[src/rtl/stepper_driver.sv]
`default_nettype none
// stepper_driver: 4-coil stepper phase sequencer with full/half-step modes, a
// programmable step period and a step-count budget.  Rev 1.0
module stepper_driver #(
  parameter int DIV_W     = 16,
  parameter int CNT_W     = 16,
  parameter int IDLE_HOLD = 1
) (
  input  logic             clk,
  input  logic             rst_n,
  input  logic             enable,
  input  logic             start,
  input  logic             dir,
  input  logic             half_step,
  input  logic [DIV_W-1:0] period,
  input  logic [CNT_W-1:0] steps,
  output logic [3:0]       coils,
  output logic             busy,
  output logic             done,
  output logic [CNT_W-1:0] remaining
);

  typedef enum logic {IDLE = 1'b0, RUN = 1'b1} state_t;

  localparam logic [DIV_W-1:0] DIV_ONE = DIV_W'(1);
  localparam logic [CNT_W-1:0] CNT_ONE = CNT_W'(1);

  state_t           state_q, state_d;
  logic [2:0]       idx_q, idx_d;
  logic [DIV_W-1:0] div_q, div_d;
  logic [DIV_W-1:0] per_q, per_d;
  logic [CNT_W-1:0] rem_q, rem_d;
  logic             dir_q, dir_d;
  logic             half_q, half_d;
  logic             done_q, done_d;
  logic             energised_q, energised_d;
  logic [3:0]       coils_q, coils_d;
  logic [2:0]       w_inc;

  function automatic logic [3:0] phase(input logic [2:0] i);
    case (i)
      3'd0:    phase = 4'b0001;
      3'd1:    phase = 4'b0011;
      3'd2:    phase = 4'b0010;
      3'd3:    phase = 4'b0110;
      3'd4:    phase = 4'b0100;
      3'd5:    phase = 4'b1100;
      3'd6:    phase = 4'b1000;
      default: phase = 4'b1001;
    endcase
  endfunction

  // Full-step lands on odd indices (two coils on); an even index first aligns by one.
  assign w_inc = (half_q || !idx_q[0]) ? 3'd1 : 3'd2;

  always_comb begin
    state_d     = state_q;
    idx_d       = idx_q;
    div_d       = div_q;
    per_d       = per_q;
    rem_d       = rem_q;
    dir_d       = dir_q;
    half_d      = half_q;
    energised_d = energised_q;
    done_d      = 1'b0;
    case (state_q)
      IDLE: begin
        if (enable && start) begin
          if (steps != '0) begin
            state_d = RUN;
            dir_d   = dir;
            half_d  = half_step;
            per_d   = (period == '0) ? DIV_ONE : period;
            rem_d   = steps;
            div_d   = '0;
          end else begin
            done_d = 1'b1;
          end
        end
      end
      default: begin
        if (!enable) begin
          state_d = IDLE;
          rem_d   = '0;
          div_d   = '0;
        end else if (div_q == per_q - DIV_ONE) begin
          div_d = '0;
          rem_d = rem_q - CNT_ONE;
          // The first step after reset energises the current phase instead of moving.
          if (!energised_q) energised_d = 1'b1;
          else              idx_d = dir_q ? (idx_q + w_inc) : (idx_q - w_inc);
          if (rem_q == CNT_ONE) begin
            state_d = IDLE;
            done_d  = 1'b1;
          end
        end else begin
          div_d = div_q + DIV_ONE;
        end
      end
    endcase
    coils_d = '0;
    if (enable && energised_d && ((state_d == RUN) || (IDLE_HOLD != 0)))
      coils_d = phase(idx_d);
  end

  always_ff @(posedge clk or negedge rst_n) begin
    if (!rst_n) begin
      state_q     <= IDLE;
      idx_q       <= '0;
      div_q       <= '0;
      per_q       <= DIV_ONE;
      rem_q       <= '0;
      dir_q       <= 1'b0;
      half_q      <= 1'b0;
      done_q      <= 1'b0;
      energised_q <= 1'b0;
      coils_q     <= '0;
    end else begin
      state_q     <= state_d;
      idx_q       <= idx_d;
      div_q       <= div_d;
      per_q       <= per_d;
      rem_q       <= rem_d;
      dir_q       <= dir_d;
      half_q      <= half_d;
      done_q      <= done_d;
      energised_q <= energised_d;
      coils_q     <= coils_d;
    end
  end

  assign coils     = coils_q;
  assign busy      = (state_q == RUN);
  assign done      = done_q;
  assign remaining = rem_q;

endmodule
`default_nettype wire

[config.mk]
export PLATFORM = asap7
export DESIGN_NAME = stepper_driver
export DESIGN_NICKNAME = d
export VERILOG_FILES = /design/src/rtl/stepper_driver.sv
export SDC_FILE = /design/constraint.sdc
export NUM_CORES = 1
export LEC_CHECK = 0
export BUFFER_PORTS_ARGS = -buffer_cell BUFx2_ASAP7_75t_R
export CELL_PAD_IN_SITES_DETAIL_PLACEMENT = 1
export CELL_PAD_IN_SITES_GLOBAL_PLACEMENT = 1
export CORE_UTILIZATION = 47
export CORNER = BC
export DETAILED_ROUTE_END_ITERATION = 10
export GPL_TIMING_DRIVEN = 0
export HOLD_SLACK_MARGIN = 3.0
export PLACE_DENSITY_LB_ADDON = 0.05
export SYNTH_ARGS = -nofsm -noshare
export SYNTH_HDL_FRONTEND = slang
export SYNTH_SLANG_ARGS = --single-unit
[constraint.sdc]
# times in ps, capacitances in fF
create_clock -name clk -period 310 [get_ports clk]
set_input_delay 62 -clock clk [delete_from_list [all_inputs] [get_ports clk]]
set_output_delay 62 -clock clk [all_outputs]
set_load 0.5 [all_outputs]
---- Word-level counts from Yosys, hierarchy flattened ----
Index checks and enable logic that the tools add are counted.
word-level totals
  bits in writable memories ............... 0
  output and inout bits ................... 22
  input port bits ......................... 38
  latch bits .............................. 0
  word-level logic and storage cells ...... 71
  memory bits (read-only) ................. 0
  flip-flop bits (word level) ............. 60
  memories ................................ 0
operators by class
  reductions and logical operators ........ 12
  mux-type cells .......................... 34
  shifts and indexed selects .............. 0
  div/mod/pow operators ................... 0
  equality and inequality tests ........... 9
  $mul .................................... 0
  $add $sub $neg .......................... 5
  order comparisons ....................... 0
  bitwise logic cells ..................... 1
operators with widths
  operator                 number
  $mux W16                 11
  $sub A16 B1 Y16 const B  2
  $pmux W4 S7              1
  $add A16 B1 Y16 const B  1
  $eq A16 B1 Y1 const B    1
  $eq A16 B16 Y1           1
  $logic_not A16 Y1        1
  $reduce_bool A16 Y1      1
  $mux W1                  15
  $mux W3                  5
  $eq A3 B3 Y1 const B     3
  $eq A3 B2 Y1 const B     2
  $reduce_and A3 Y1        2
  $mux W4                  1
  $reduce_bool A2 Y1       2
  $add A3 B2 Y3            1
  $eq A3 B1 Y1 const B     1
  $logic_not A3 Y1         1
  $ne A3 B2 Y1 const B     1
  $sub A3 B2 Y3            1
  $logic_and A1 B1 Y1      2
  $mux W2                  1
  $reduce_and A2 Y1        1
  $logic_not A1 Y1         1
  2 further kinds          2

---- Logic depth before layout (Yosys ltp) ----
Gate-level depths: netlist of run 1.
  depth after elaboration ................. 12
  depth in mapped cells ................... 11
  mapped depth without buffers ............ 11

---- Worst setup path before layout of run 1 ----
No wires, ideal clock.
  kind .................................... flip-flop to flip-flop
  start ................................... register per_q[4]
  end ..................................... register rem_q[14] (netlist: remaining[14])
  setup time .............................. 15.8 ps
  cell stages (with the launch flop) ...... 11
  setup slack ............................. 23.4 ps
  clock period less this slack ............ 286.6 ps
  arrival ................................. 270.8 ps
  cells stage by stage .................... DFFASRHQNx1 > AND5x2 > BUFx6f > AND3x1 > XNOR2x2 > OA211x2 > AND4x1 > AO21x2 > BUFx2 > OA211x2 > OAI22x1
on the way
  cells in the longest elaborated chain, start to end .. 4
ends and longest elaborated chain
  what                         RTL line  source
  start, declared              31        logic [DIV_W-1:0] per_q, per_d;
  start signal, assigned       122       per_q <= per_d;
  $sub A16 B1 Y16              86        end else if (div_q == per_q - DIV_ONE) begin
  $eq A16 B16 Y1               86
  $ne A3 B2 Y1 (no line)       --
  $reduce_and A3 Y1 (no line)  --
  end signal, assigned         123       rem_q <= rem_d;
  end, declared                32        logic [CNT_W-1:0] rem_q, rem_d;
Every way passes these cells.
A chain may end at the register's enable or synchronous reset.

---- Final worst setup path of run 1 ----
  start ................................... register per_q[2]
  end ..................................... register rem_q[11] (netlist: remaining[11])
The elaborated chain is that of the path after synthesis.

==> reports/results.txt, run 1 <==
The number of distinct library cells after synthesis was 38. After detailed routing, the number of vias per cell comes to 7.08. The number of max-cap violations was 0; the shortest period the worst path allows was 305 ps.

For this run the aggregate overflow at the end of global routing stands at 0. For this configuration, the core starts out at a cell density of 48.7%. The clock drives 60 sinks.

The area growth from synthesis to layout came out at 21.4%. The count of buffer and inverter cells on the critical path is 2. The critical path class was reg2reg. After detailed placement, the design holds a cell count of 584.

Global routing used 9.45% of the available tracks. For the weighted congestion reported at the end of routability-driven placement, the log shows 0.552. In this run the register-to-register setup slack is 5 ps.

In this run the deepest clock path goes through 2 buffers. The tools report the leakage component of the power as 0.0336 uW. The most frequently used flop master after synthesis is DFFASRHQNx1_ASAP7_75t_R.

After detailed placement, the total cell area comes to 64.6 um2. After floorplanning, the core was divided into 39 placement rows. Fraction of layout instances using a drive strength above 1: 35.5%.

Data on the critical path arrives at its endpoint at 338 ps. The library cell used most frequently in the layout, excluding fill and tap cells, is BUFx2_ASAP7_75t_R. Aggregate negative setup slack: 0 ps.

In this run the horizontal extent of the chip is 12.9 um. The sequential area share after synthesis is 41.0%. The total number of vias was 4319; the transition time of the tightest slew-check pin was 208 ps. The floorplan die height came out at 12.9 um. The die covers 165 um2. Per report_power, the clock group accounts for 26.5% of the total. Detailed routing placed a total of 107 um of wire on M4. The tools report the number of H-tree levels as 3.

The critical path required time is 343 ps, and the minimum setup slack after placement is -4.40 ps. After synthesis the netlist holds a flip-flop and latch count of 60. The logs give 899 uW for the post-route total power and 4 for the number of iterations in the first detailed-routing pass. Maximum number of pins on one net before global-route repair: 61.

The count of nets after finishing came out at 567. Net switching is 36.4% of the power. The final layout contains routed wiring with a total length of 1270 um. The final clock period utilization by the worst path was 98.5%. The average wire length per cell after detail routing came out at 2.08 um. The via count of the first global-routing pass is 4102, and the internal cell power is 572 uW. Summed over all nets, wire length on M3 after detailed routing comes to 651 um.

The wire length of the first global-routing pass was 2010 um. For the worst-skew pair, the clock arrives at the later sink with an insertion delay of 47 ps. Count of input and output buffers: 59.

The detailed router finished its first iteration with 120 violations. The HPWL after detailed placement is 931 um. Walking the worst path, the cells encountered are AND5x2 -> BUFx6f -> AND3x1 -> XNOR2x2 -> OA211x2 -> AND4x1 -> AO21x2 -> BUFx2 -> OA211x2 -> OAI22x1. CTS placed an instance of BUFx4_ASAP7_75t_R at the clock tree root. The synthesized netlist occupies a cell area of 55.4 um2. The number of antenna diodes in the final layout is 0. In this design, the critical path's most frequently occurring cell is OA211x2_ASAP7_75t_R. The flow ran to the end, and the final reports show no timing, DRC or antenna violations. The worst setup path is launched from a flip-flop.

The tools report the kind of end point of the critical path as a flip-flop. On the critical path, the stage with the largest delay is an instance of DFFASRHQNx1_ASAP7_75t_R. The worst pin sits at a relative slew slack of 35.0%. On the worst path, the slowest cell contributes a delay of 56 ps. Counting flops with an async set or reset pin after synthesis yields a share of 100%.

The tools report the I/O pin count as 60. In the layout the commonest cells are BUFx2_ASAP7_75t_R, DFFASRHQNx1_ASAP7_75t_R, TIEHIx1_ASAP7_75t_R. In this run the power spent charging and discharging nets is 328 uW. The worst clock skew is 3.14 ps. The final-report max-slew violation count came out at 0. Power spread over the standard cell area amounts to 13400 nW/um2.

Clock tree synthesis inserted a total of 9 buffers. The area of all placed cells without fillers was 67.3 um2. Post-synthesis cell count: 388.

Among cell families on the critical path, the largest total delay comes from compound AO/OA/AOI/OAI gates. The final hold violation count was 0. The post-CTS clock slew at the launch and capture registers of the worst setup and hold paths came out at 17 ps. The slack of the critical path was 4.57 ps. The core area is 114 um2, and the DRC violation count after routing is 0. TritonCTS built the clock tree. The wire length the detailed router placed on M2 was 480 um; the largest fanout on the critical path was 10.

Filler-free cell count of the finished design: 610. The count of warnings emitted by yosys is 1. The worst supply voltage drop on vdd was 0.00474 V. In this run the worst hold path is classified as in2reg.

The logs give 36.8% for the proportion of power drawn by flip-flops and latches and 0 for the number of setup violations in the final report. The average instance in the mapped netlist occupies 0.143 um2. The detail route stage leaves a number of antenna-violating nets equal to 0. For this run, the top clock speed supported by timing is 3.27 GHz. The fraction of power consumed by combinational cells is 36.8%.
path summary, 6_finish.rpt:
kind | from | end | depth (start not counted)
max in group asynchronous | rst_n | per_q[0] | 1
min in group asynchronous | rst_n | div_q[4] | 1
worst min-delay path | steps[13] | remaining[13] | 3
worst max register to register | per_q[2] | remaining[11] | 10
worst max-delay path | per_q[2] | remaining[11] | 10
worst min register to register | remaining[8] | remaining[8] | 1
layout make-up:
class	instances	area, um2
plain buffers	17	1.37
clock buffers	12	1.50
clock inverters	3	0.233
fillers	853	46.4
inverters	45	2.01
multi-input cells	265	29.3
flip-flops and latches	60	22.7
well taps	78	2.27
tie cells	60	2.62
repair buffers	70	5.26
Yosys cell counts, types with 2 or more instances:
| library cell | number | area share, % |
|---|---|---|
| AOI21x1_ASAP7_75t_R | 7 | 1.5 |
| OR5x1_ASAP7_75t_R | 3 | 0.63 |
| AND2x2_ASAP7_75t_R | 14 | 2.2 |
| AND5x1_ASAP7_75t_R | 4 | 0.84 |
| AO21x1_ASAP7_75t_R | 28 | 4.4 |
| AO32x1_ASAP7_75t_R | 9 | 1.9 |
| XOR2x2_ASAP7_75t_R | 13 | 3.8 |
| OAI22x1_ASAP7_75t_R | 14 | 3.7 |
| AOI22x1_ASAP7_75t_R | 8 | 2.1 |
| OAI21x1_ASAP7_75t_R | 4 | 0.84 |
| NAND2x1_ASAP7_75t_R | 12 | 1.9 |
| AND4x1_ASAP7_75t_R | 12 | 2.2 |
| XNOR2x1_ASAP7_75t_R | 3 | 0.95 |
| BUFx2_ASAP7_75t_R | 12 | 1.6 |
| OR3x1_ASAP7_75t_R | 6 | 0.95 |
| BUFx3_ASAP7_75t_R | 4 | 0.63 |
| NOR2x1_ASAP7_75t_R | 18 | 2.8 |
| OR2x2_ASAP7_75t_R | 10 | 1.6 |
| OR4x1_ASAP7_75t_R | 10 | 1.8 |
| DFFASRHQNx1_ASAP7_75t_R | 60 | 41 |
| OA211x2_ASAP7_75t_R | 21 | 4.4 |
| INVx1_ASAP7_75t_R | 43 | 3.4 |
| AND5x2_ASAP7_75t_R | 2 | 1.1 |
| XNOR2x2_ASAP7_75t_R | 11 | 3.2 |
| AND3x1_ASAP7_75t_R | 39 | 6.2 |
| OA21x2_ASAP7_75t_R | 9 | 1.7 |
kinds of logic (layout without fill, tap and decap cells):
logic type	count (synthesis)	after routing	synth area share [%]
AND/OR/NAND/NOR	134	134	23.2
AO/OA/AOI/OAI	102	102	21.0
buffers and inverters	62	147	6.10
flip-flops	60	60	41.0
XOR/XNOR	28	28	8.21
adder cells (fa/ha/maj)	1	1	0.368
other	1	60	0.0789
worst reg2reg max path, stage delays in order, from the launching register on:
cell and delay, ps:
DFFASRHQNx1_ASAP7_75t_R 56, AND5x2_ASAP7_75t_R 35, BUFx6f_ASAP7_75t_R 17, AND3x1_ASAP7_75t_R 20
XNOR2x2_ASAP7_75t_R 26, OA211x2_ASAP7_75t_R 25, AND4x1_ASAP7_75t_R 14, AO21x2_ASAP7_75t_R 26
BUFx2_ASAP7_75t_R 28, OA211x2_ASAP7_75t_R 33, OAI22x1_ASAP7_75t_R 12
repair_timing:
item,4_1_cts,5_1_grt
hold buffers,0,0
gates resized for setup,0,1
endpoints found under the setup margin,0,8
setup buffers,0,11
power by group through the flow:
| stage | clock (uW) | sequential (uW) | combinational [uW] |
|---|---|---|---|
| 3_3_place_gp | 0 | 338 | 307 |
| 6_report | 238 | 331 | 331 |
| 2_1_floorplan | 0 | 330 | 245 |
| 3_5_place_dp | 0 | 339 | 310 |
| 5_1_grt | 248 | 334 | 346 |
| 4_1_cts | 240 | 333 | 311 |
through the flow:
step           hold WS [ps]  utilization, %
2_1_floorplan          36.2               -
3_3_place_gp           42.4            56.8
3_5_place_dp           43.8            56.8
4_1_cts                25.9            58.3
5_1_grt                24.9            59.2
6_report               26.6            59.2
per-layer routing:
metal | up-vias | share of wire [%] | track usage, %
M7 | - | 0 | 0
M6 | 0 | 0 | 0
M5 | 0 | 2.2 | 2.32
M4 | 29 | 8.4 | 2.71
M3 | 238 | 51 | 19.5
M2 | 2453 | 38 | 21.6
M1 | 1599 | - | -
flip-flops by register name, indices dropped and copies added (netlist names):
name and count:
busy 1, coils 4, dir_q 1, div_q 16
done 1, energised_q 1, half_q 1, idx_q 3
per_q 16, remaining 16
(Power assumes the default switching activity.)
==> run 2: changes to the inputs <==
- CELL_PAD_IN_SITES_GLOBAL_PLACEMENT: 1 -> 2
- CORE_UTILIZATION: 47 -> 35
- clock period: 310 -> 255 ps (I/O delays scaled with it)
==> reports/results.txt, run 2 (same netlist as run 1, synthesis figures left out) <==
Hold repair after CTS inserted 0 buffers. The finished layout holds 631 standard cells, fillers aside. For the area of all placed cells without fillers, the log shows 69.4 um2.

In the final layout, the share of cells above drive strength 1 is 36.9%. The worst setup path is of the reg2reg kind. STA puts the critical path data arrival time at 314 ps. The worst path in the final design needs a cycle of 281 ps, including I/O delays and setup. The half-perimeter wire length after detailed placement was 1000 um.

The startpoint class of the critical path was a flip-flop. Clock tree synthesis inserted a total of 9 buffers. The net count of the finished layout is 574. The run gives 4 as the number of iterations in the first detailed-routing pass. The slack of the critical path came out at -25.6 ps. Area growth from synthesis to layout: 25.2%. The hold-critical path depth is 2. In this run the core area contains 46 standard-cell rows.

The wire length of the first global-routing pass is 2200 um, and the average vias per placed instance is 6.73. Class of the tightest hold or removal check: in2reg. The worst supply voltage drop on vdd is 0.00374 V, and the DRC violation count after routing is 0.

Global routing consumed, over all layers together, 8.30% of the routing resources. The run gives 687 um as the wire length on M3. On the worst path, the slowest cell contributes a delay of 47 ps. Among all stages on the critical path, the largest delay is contributed by DFFASRHQNx1_ASAP7_75t_R.

The worst setup path is captured at a flip-flop. After clock tree synthesis, the clock-pin slew on the worst setup and hold paths is 17 ps. The tools report the worst hold endpoint as half_q. 60 I/O pins were placed. The via count of the first global-routing pass was 4211. The tools report the end of the worst register-to-register path as div_q[5]. The first routing iteration left 85 violations. The cell count after placement was 598.

In the final timing run, aggregate negative setup slack is -768 ps. The number of setup violations in the final report came out at 37. The final reports fail on negative setup slack. Setup repair after global routing could not meet its margin everywhere. Traced cell by cell, the critical path runs through AND5x2 -> BUFx6f -> AND3x1 -> XNOR2x2 -> OA211x2 -> AND4x1 -> AO21x2 -> NAND2x2 -> BUFx3 -> AND3x1. The transition time of the tightest slew-check pin is 223 ps, and the number of H-tree levels is 3.

TritonCTS built the clock tree. By instance count, the cell type seen most on the critical path is AND3x1_ASAP7_75t_R. Derived from the worst setup path, the maximum achievable clock frequency is 3.56 GHz. Max-cap violations in this run came to 0.

The cell area reported after detailed placement came out at 65.3 um2. The largest fanout on the critical path was 8; the maximum clock insertion buffer count was 2. Origin of the worst min-delay path: half_step. The number of cells on the worst reg-to-reg path is 10. Average wire length per cell after detail routing: 2.15 um.

Between clock sinks in the finished design, the worst skew comes to 3.18 ps. In the finished design, the share of the clock period the worst path needs comes to 110%. The die is 14.6 um tall. The tools report the final-report max-slew violation count as 0. Worst slew margin relative to its limit: 30.2%. Summed over all cells, the static leakage comes to 0.0354 uW. Starting density of the core: 35.6%. The repair_antennas step left the layout with diodes totalling 0.

The later pin in the worst-skew pair is clocked with a latency of 47 ps. In this run the critical register-to-register path is launched from per_q[4]. The count of input and output buffers came out at 59. The congestion estimate from routability-driven global placement came to 0.530. The sink count of the clock tree was 60. The library cells used most frequently in the layout, excluding fill and tap cells, are BUFx2_ASAP7_75t_R, DFFASRHQNx1_ASAP7_75t_R, TIEHIx1_ASAP7_75t_R. After detailed routing, the wire length on M2 is 543 um. The detail route stage leaves a number of antenna-violating nets equal to 0.

The reg-to-reg setup timing slack came out at -26 ps. The library cell used most frequently in the layout, excluding fill and tap cells, is BUFx2_ASAP7_75t_R. The die covers 213 um2.

The fill cell instance count of the final layout was 1023. Cell at the root of the clock tree: BUFx4_ASAP7_75t_R. The final hold violation count is 0, and the remaining global-route overflow is 0. The routed layout has 4247 vias.

The routed design uses 86 um of M4 wire. The critical path required time was 288 ps; the total power density per cell area was 16400 nW/um2. The run gives 1360 um as the detailed-route wire length.

The core region is 156 um2. Horizontal die dimension: 14.6 um. The run finished, with violations left.

The maximum number of pins on one net before global-route repair was 61.
## run 2: changes by cell type in the layout (fill, tap and decap cells not counted)
cell / change
BUFx6f_ASAP7_75t_R: +5
BUFx12_ASAP7_75t_R: +1
BUFx4f_ASAP7_75t_R: +2
INVx4_ASAP7_75t_R: +1
AND2x2_ASAP7_75t_R: -2
AND5x2_ASAP7_75t_R: +2
INVx2_ASAP7_75t_R: -1
NOR2x2_ASAP7_75t_R: +1
NOR2x1_ASAP7_75t_R: -1
AND5x1_ASAP7_75t_R: -2
AND2x4_ASAP7_75t_R: +2
INVx3_ASAP7_75t_R: -1
## run 2: report_power, final
| part | switching (uW) | total, uW | leakage [uW] | internal, uW |
|---|---|---|---|---|
| Clock | 138 | 314 | 0.00158 | 176 |
| Sequential | 64.2 | 393 | 0.00655 | 329 |
| Combinational | 203 | 428 | 0.0273 | 225 |
## run 2: layout make-up
cell class	count	area, um2	area share [%]
clock buffer	13	1.74	2.50
clock inverter	2	0.175	0.252
timing repair buffer	78	6.07	8.74
tie	60	2.62	3.78
tap	92	2.68	3.87
sequential	60	22.7	32.8
multi-input combinational	265	29.8	43.0
buffer	16	1.53	2.21
inverter	45	2.03	2.92
## run 2: metrics by stage
step / setup slack, ps / utilization (%) / hold slack [ps] / power, uW
5_1_grt: -33.7 / 44.6 / 11.2 / 1180
6_report: -25.6 / 44.6 / 15.3 / 1140
2_1_floorplan: -24.8 / - / 25.2 / 705
4_1_cts: -26.0 / 44.5 / 13.5 / 1140
3_5_place_dp: -52.1 / 42.0 / 43.2 / 798
3_3_place_gp: -52.9 / 42.0 / 42.2 / 796
## run 2: what timing repair did
item                       CTS  global route
setup buffers               14             2
setup endpoints to repair   40            40
cloned                       4             0
resized for setup            9             1
pin swaps                   16             5
## run 2: critical path: cells and delay by family (launching register included)
kind | cells | cell delay, ps
simple gates | 5 | 106
xor+xnor | 1 | 26
compound gates | 2 | 48
flops | 1 | 47
buf+inv | 2 | 38
## run 2: worst max-delay path by stage
stage / start / cells past startpoint / slack [ps] / end
2_1_floorplan: per_q[0] / 10 / -25 / remaining[14]
3_3_place_gp: steps[8] / 10 / -53 / div_q[13]
3_5_place_dp: steps[8] / 10 / -52 / div_q[13]
4_1_cts: per_q[3] / 10 / -26 / div_q[1]
5_1_grt: per_q[4] / 10 / -34 / div_q[7]
6_report: per_q[4] / 10 / -26 / div_q[5]
## run 2: per-layer routing
layer / up-vias / share of wire [%] / global-route usage [%]
M7: - / 0 / 0
M6: 0 / 0 / 0
M5: 0 / 3.0 / 2.63
M4: 42 / 6.3 / 2.21
M3: 181 / 51 / 17.3
M2: 2412 / 40 / 18.2
M1: 1612 / - / -
